$ cat config.mk
export PLATFORM = ihp-sg13g2
export DESIGN_NAME = even_sample_buffer
export DESIGN_NICKNAME = d
export VERILOG_FILES = /design/src/rtl/even_sample_buffer_pkg.sv /design/src/rtl/even_sample_buffer_sync_fifo_core.sv /design/src/rtl/even_sample_buffer.sv
export SDC_FILE = /design/constraint.sdc
export NUM_CORES = 1
export LEC_CHECK = 0
export BUFFER_PORTS_ARGS = -buffer_cell sg13g2_buf_4
export CAP_MARGIN = 10
export CELL_PAD_IN_SITES_DETAIL_PLACEMENT = 1
export CELL_PAD_IN_SITES_GLOBAL_PLACEMENT = 1
export CORE_UTILIZATION = 45
export CTS_CLUSTER_DIAMETER = 80
export CTS_CLUSTER_SIZE = 4
export DETAILED_ROUTE_END_ITERATION = 16
export PLACE_DENSITY_LB_ADDON = 0.1
export SYNTH_ARGS = -nofsm -noshare
export SYNTH_HDL_FRONTEND = slang
export SYNTH_SLANG_ARGS = --single-unit
$ cat constraint.sdc
create_clock -name clk -period 1.92 [get_ports clk]
set_input_delay 0.384 -clock clk [delete_from_list [all_inputs] [get_ports clk]]
set_output_delay 0.384 -clock clk [all_outputs]
set_load 0.05 [all_outputs]
$ cat src/rtl/even_sample_buffer_pkg.sv
// =============================================================================
// Module      : even_sample_buffer_pkg
// Description : Shared widths and sizing helpers for the even sample buffer.
// Revision    : 1.0
// =============================================================================
`default_nettype none

package even_sample_buffer_pkg;

   localparam int DEFAULT_WIDTH = 32;

   // Pointer index width; never narrower than one bit.
   function automatic int ptr_width(input int depth);
      return (depth > 2) ? $clog2(depth) : 1;
   endfunction

   // Occupancy must represent 0..depth inclusive.
   function automatic int count_width(input int depth);
      return $clog2(depth + 1);
   endfunction

endpackage

`default_nettype wire

$ cat src/rtl/even_sample_buffer_sync_fifo_core.sv
// =============================================================================
// Module      : sync_fifo_core
// Description : Count-based synchronous FIFO with a registered head.
// Revision    : 1.0
// =============================================================================
`default_nettype none

module sync_fifo_core
   import even_sample_buffer_pkg::*;
#(
   parameter int WIDTH = DEFAULT_WIDTH,
   parameter int DEPTH = 4
) (
   input  logic                          clk,
   input  logic                          rst_n,
   input  logic                          wr_en,
   input  logic [WIDTH-1:0]              wr_data,
   input  logic                          rd_en,
   output logic [WIDTH-1:0]              rd_data,
   output logic                          rd_valid,
   output logic [count_width(DEPTH)-1:0] count,
   output logic                          push
);

   localparam int PW = ptr_width(DEPTH);
   localparam int CW = count_width(DEPTH);
   localparam logic [CW-1:0] DEPTH_C = CW'(DEPTH);

   logic [WIDTH-1:0] mem [DEPTH];
   logic [PW-1:0]    wr_ptr;
   logic [PW-1:0]    rd_ptr;
   logic [PW-1:0]    rd_ptr_nxt;
   logic [CW-1:0]    count_nxt;
   logic [WIDTH-1:0] head_nxt;
   logic             full;
   logic             pop;

   always_comb begin
      full       = (count == DEPTH_C);
      pop        = rd_valid & rd_en;
      push       = wr_en & (~full | pop);
      rd_ptr_nxt = pop ? rd_ptr + PW'(1) : rd_ptr;
      count_nxt  = count;
      if (push && !pop) begin
         count_nxt = count + CW'(1);
      end else if (pop && !push) begin
         count_nxt = count - CW'(1);
      end
      // The next head is either the entry being written now or one already stored.
      head_nxt = '0;
      if (count_nxt != '0) begin
         if (push && (wr_ptr == rd_ptr_nxt)) begin
            head_nxt = wr_data;
         end else begin
            head_nxt = mem[rd_ptr_nxt];
         end
      end
   end

   always_ff @(posedge clk) begin
      if (push) begin
         mem[wr_ptr] <= wr_data;
      end
   end

   always_ff @(posedge clk or negedge rst_n) begin
      if (!rst_n) begin
         wr_ptr   <= '0;
         rd_ptr   <= '0;
         count    <= '0;
         rd_valid <= 1'b0;
         rd_data  <= '0;
      end else begin
         if (push) begin
            wr_ptr <= wr_ptr + PW'(1);
         end
         rd_ptr   <= rd_ptr_nxt;
         count    <= count_nxt;
         rd_valid <= (count_nxt != '0);
         rd_data  <= head_nxt;
      end
   end

   a_count_bound : assert property (@(posedge clk) disable iff (!rst_n) count <= DEPTH_C);
   a_valid_count : assert property (@(posedge clk) disable iff (!rst_n) rd_valid == (count != '0));

endmodule

`default_nettype wire

$ cat src/rtl/even_sample_buffer.sv
// =============================================================================
// Module      : even_sample_buffer
// Description : Keeps even samples: last-even register, FIFO, sticky overflow.
// Revision    : 1.0
// =============================================================================
`default_nettype none

module even_sample_buffer
   import even_sample_buffer_pkg::*;
#(
   parameter int WIDTH = DEFAULT_WIDTH,
   parameter int DEPTH = 4
) (
   input  logic                          clk,
   input  logic                          rst_n,
   input  logic                          in_valid,
   input  logic [WIDTH-1:0]              in_data,
   output logic                          out_valid,
   input  logic                          out_ready,
   output logic [WIDTH-1:0]              out_data,
   output logic [WIDTH-1:0]              last_even,
   output logic [count_width(DEPTH)-1:0] count,
   output logic                          overflow,
   input  logic                          clr_overflow
);

   logic even;
   logic push;
   logic drop;

   always_comb begin
      even = in_valid & ~in_data[0];
      drop = even & ~push;
   end

   sync_fifo_core #(
      .WIDTH (WIDTH),
      .DEPTH (DEPTH)
   ) u_fifo (
      .clk      (clk),
      .rst_n    (rst_n),
      .wr_en    (even),
      .wr_data  (in_data),
      .rd_en    (out_ready),
      .rd_data  (out_data),
      .rd_valid (out_valid),
      .count    (count),
      .push     (push)
   );

   // Dropped samples still update last_even; a drop beats a same-cycle clear.
   always_ff @(posedge clk or negedge rst_n) begin
      if (!rst_n) begin
         last_even <= '0;
         overflow  <= 1'b0;
      end else begin
         if (even) begin
            last_even <= in_data;
         end
         if (drop) begin
            overflow <= 1'b1;
         end else if (clr_overflow) begin
            overflow <= 1'b0;
         end
      end
   end

   a_out_even  : assert property (@(posedge clk) disable iff (!rst_n) out_data[0] == 1'b0);
   a_last_even : assert property (@(posedge clk) disable iff (!rst_n) last_even[0] == 1'b0);

endmodule

`default_nettype wire
==> impl_metrics.csv <==
group,metric,value,unit
worst_setup_path,worstReg2RegEnd,"u_fifo.rd_data[22]$_DFF_PN0_",
placement,dp.cells,854,
synthesis,synth_comb_area_leader,"multiplexers",
route,avgRoutedWirePerCell,33.1,um
min_path,hp-start,"clr_overflow",
worst_setup_path,critPathRequiredTime,2.12,ns
clock_network,cts_tree,"built",
synthesis,yosys_warnings,1,
floorplan,nWellTaps,0,
sta,worst_pin_slew,0.339,ns
pwr,swShare,0.227,
pwr,p_sw,4.76,mW
floorplan,fp.dieH,225,um
synthesis,muxShareOfSynthArea,0.286,
worst_setup_path,cp_cell_sequence,"nand2_2 -> mux2_2 -> a22oi_1 -> nor4_2 -> buf_2 -> buf_2 -> mux2_1",
pwr,pwr-share-clk,0.296,
min_path,hold_path.class,"primary input to flop",
synthesis,yosys.area.top_type,"dfrbpq_1",
pwr,p_seq_frac,0.421,
layout,final_nets,953,
floorplan,core,35000,um^2
clock_network,worstSkewPairLatency,0.32,ns
placement,dp_hpwl,22000,um
synthesis,avgSynthCellArea,27.7,um^2
worst_setup_path,cp_max_fo,8,
synthesis,synth_compound_area_frac,0.00671,
grt,grt_pass1_wl,47700,um
clock_network,clock-sinks,201,
route,dr.pass1.iters,4,
synthesis,synth.most_common_cell,"dfrbpq_1",
sta,fin_tns_setup,0,ns
route,routed_wl,30400,um
layout,drive_gt1_frac,0.227,
sta,finalSetupViolCount,0,
synthesis,yosysSeqAreaShare,0.608,
route,drt-vias-per-instance,5.83,
synthesis,synthSimpleGateAreaFrac,0.0569,
worst_setup_path,reg2regPathDepth,7,
clock_network,holdBufCountCts,0,
layout,antenna_cells,0,
synthesis,synth_xor_area_frac,0.00537,
floorplan,ioPinCount,106,
worst_setup_path,r2r-start,"u_fifo.rd_valid$_DFF_PN0_",
grt,grt_use_total,0.0816,
floorplan,die_area,50500,um^2
synthesis,synth_common_cells,"dfrbpq_1 (201), mux2_1 (185), and2_1 (69)",
synthesis,synth_seq_cells,201,
worst_setup_path,reg2reg_slack,0.36,ns
clock_network,htree_num_levels,3,
worst_setup_path,endpoint_kind,"flop",
floorplan,rows,49,
clock_network,cts-resized-gates,0,
synthesis,synth_cells,586,
sta,drv_fanout,0,
sta,timing.fmax,640,MHz
clock_network,clockBufferDepth,3,
synthesis,synth_top_area_share,0.608,
synthesis,synth_flop_cell,"dfrbpq_1",
worst_setup_path,worst_setup_path_start_kind,"flop",
grt,grt_max_degree,9,
grt,antenna_found_initial,0,
worst_setup_path,crit_buf_inv,2,
route,ant_nets,0,
grt,grt_overflow,0,
worst_setup_path,crit_type,"flop to flop",
floorplan,die_w,225,um
sta,hold_violations,0,
clock_network,path_clk_slew,0.02,ns
placement,portBuffers,105,
clock_network,cts_buffers,60,
grt,grt_pass1_vias,6249,
min_path,min_delay_path_depth,2,
synthesis,synth.top_cells.by_area,"dfrbpq_1 (61%), mux2_1 (21%), mux4_1 (7.5%)",
layout,final_cells,921,
placement,gp_congestion,0.510,
clock_network,cts_root_buffer,"buf_8",
synthesis,syn_area,16200,um^2
sta,maxSlewViolCount,0,
pwr,power.density,970,nW/um^2
worst_setup_path,cp_slowest_cell,"dfrbpq_1",
worst_setup_path,path_delay_family,"buffers and inverters",
route,initialDrtViolationCount,175,
pwr,leakagePower,964,nW
floorplan,start_util,0.463,
sta,slew_headroom,0.865,
pwr,max-vdd-ir-drop,9440,uV
clock_network,cts_setup_buffers,0,
route,drc,0,
worst_setup_path,critPathMaxStageDelay,0.24,ns
sta,skew,0.0106,ns
sta,timing.final.crit_period,1.56,ns
sta,fin_crit_sh,0.814,
sta,rsz0062_at_grt,"no",
worst_setup_path,critPathArrivalTime,1.76,ns
pwr,power.internal,16.2,mW
pwr,p_comb_frac,0.283,
synthesis,synth_cell_type_count,33,
min_path,hold_path_end,"overflow$_DFFE_PN0P_",
worst_setup_path,crit_top_cell,"buf_2",
route,vias,5369,
worst_setup_path,crit_start,"u_fifo.rd_valid$_DFF_PN0_",
flow_run,maxCapViolCount,0,
status,status,"complete, no violations",
layout,area_growth,33.3,%
-- power groups by stage --
stage	sequential [mW]	combinational [mW]	clock [mW]
floorplan	9.29	3.89	0
global placement	8.78	5.80	0
detailed placement	8.86	5.93	0
CTS	8.84	6.00	6.26
global route	8.97	6.34	6.44
finish	8.82	5.92	6.21
-- cell type report --
class	instances	area, um^2
clock buffer	65	2750
clock inverter	2	12.7
fill	1899	13400
inverter	7	39.9
multi-input combinational	334	5750
sequential	201	9850
tie	128	929
timing repair buffer	184	2270
-- cell usage in the layout (no fill, tap or decap), types with 2 or more instances in the layout --
master	n
buf_16	56
mux2_2	3
o21ai_1	3
nor3_1	2
inv_1	7
nand2_2	2
dfrbpq_1	201
nor2b_1	2
nand3_1	6
buf_1	51
buf_2	18
mux4_1	32
a21o_1	2
nor2_1	4
xnor2_1	5
tiehi	128
buf_8	16
nand2b_1	5
mux2_1	185
and2_1	69
buf_4	108
inv_2	2
a22oi_1	3
-- stage by stage --
stage          hold slack [ns]  power [mW]  setup WS, ns  area (um^2)  utilization
2_1_floorplan            0.254        13.2         0.405        17100            -
3_3_place_gp             0.265        14.6         0.227        18800        0.538
3_5_place_dp             0.269        14.8         0.163        18800        0.538
4_1_cts                  0.194        21.1         0.347        21600        0.617
5_1_grt                  0.188        21.7         0.255        21600        0.617
6_report                 0.215        21.0         0.356        21600        0.617
-- routing by layer --
layer | wire [um] | up-vias | global-route usage
Metal1 | - | 2839 | -
Metal2 | 17400 | 2506 | 0.210
Metal3 | 13000 | 24 | 0.126
Metal4 | 94 | 0 | 0
Metal5 | 0 | - | 0
-- cell families (layout without fill, tap and decap cells) --
| kind of cell | count (synthesis) | in the layout |
|---|---|---|
| compound gates | 10 | 10 |
| xor+xnor | 6 | 6 |
| buf+inv | 50 | 258 |
| flops | 201 | 201 |
| mux | 220 | 220 |
| other cells | 1 | 128 |
| simple gates | 98 | 98 |
-- flip-flops by register name, indices dropped and copies added (netlist names) --
| register | flops |
|---|---|
| u_fifo.count | 3 |
| overflow | 1 |
| u_fifo.mem | 128 |
| last_even | 32 |
| u_fifo.rd_valid | 1 |
| u_fifo.rd_ptr | 2 |
| u_fifo.rd_data | 32 |
| u_fifo.wr_ptr | 2 |
-- worst max-delay path by stage --
stage	cells after the start	end
after global routing	7	u_fifo.rd_data[16]$_DFF_PN0_
after detailed placement	8	u_fifo.rd_data[22]$_DFF_PN0_
final	7	u_fifo.rd_data[22]$_DFF_PN0_
after CTS	7	u_fifo.rd_data[16]$_DFF_PN0_
after global placement	8	u_fifo.rd_data[18]$_DFF_PN0_
after floorplan	6	u_fifo.rd_data[10]$_DFF_PN0_
Note: power is estimated with default switching activity, not from simulation.
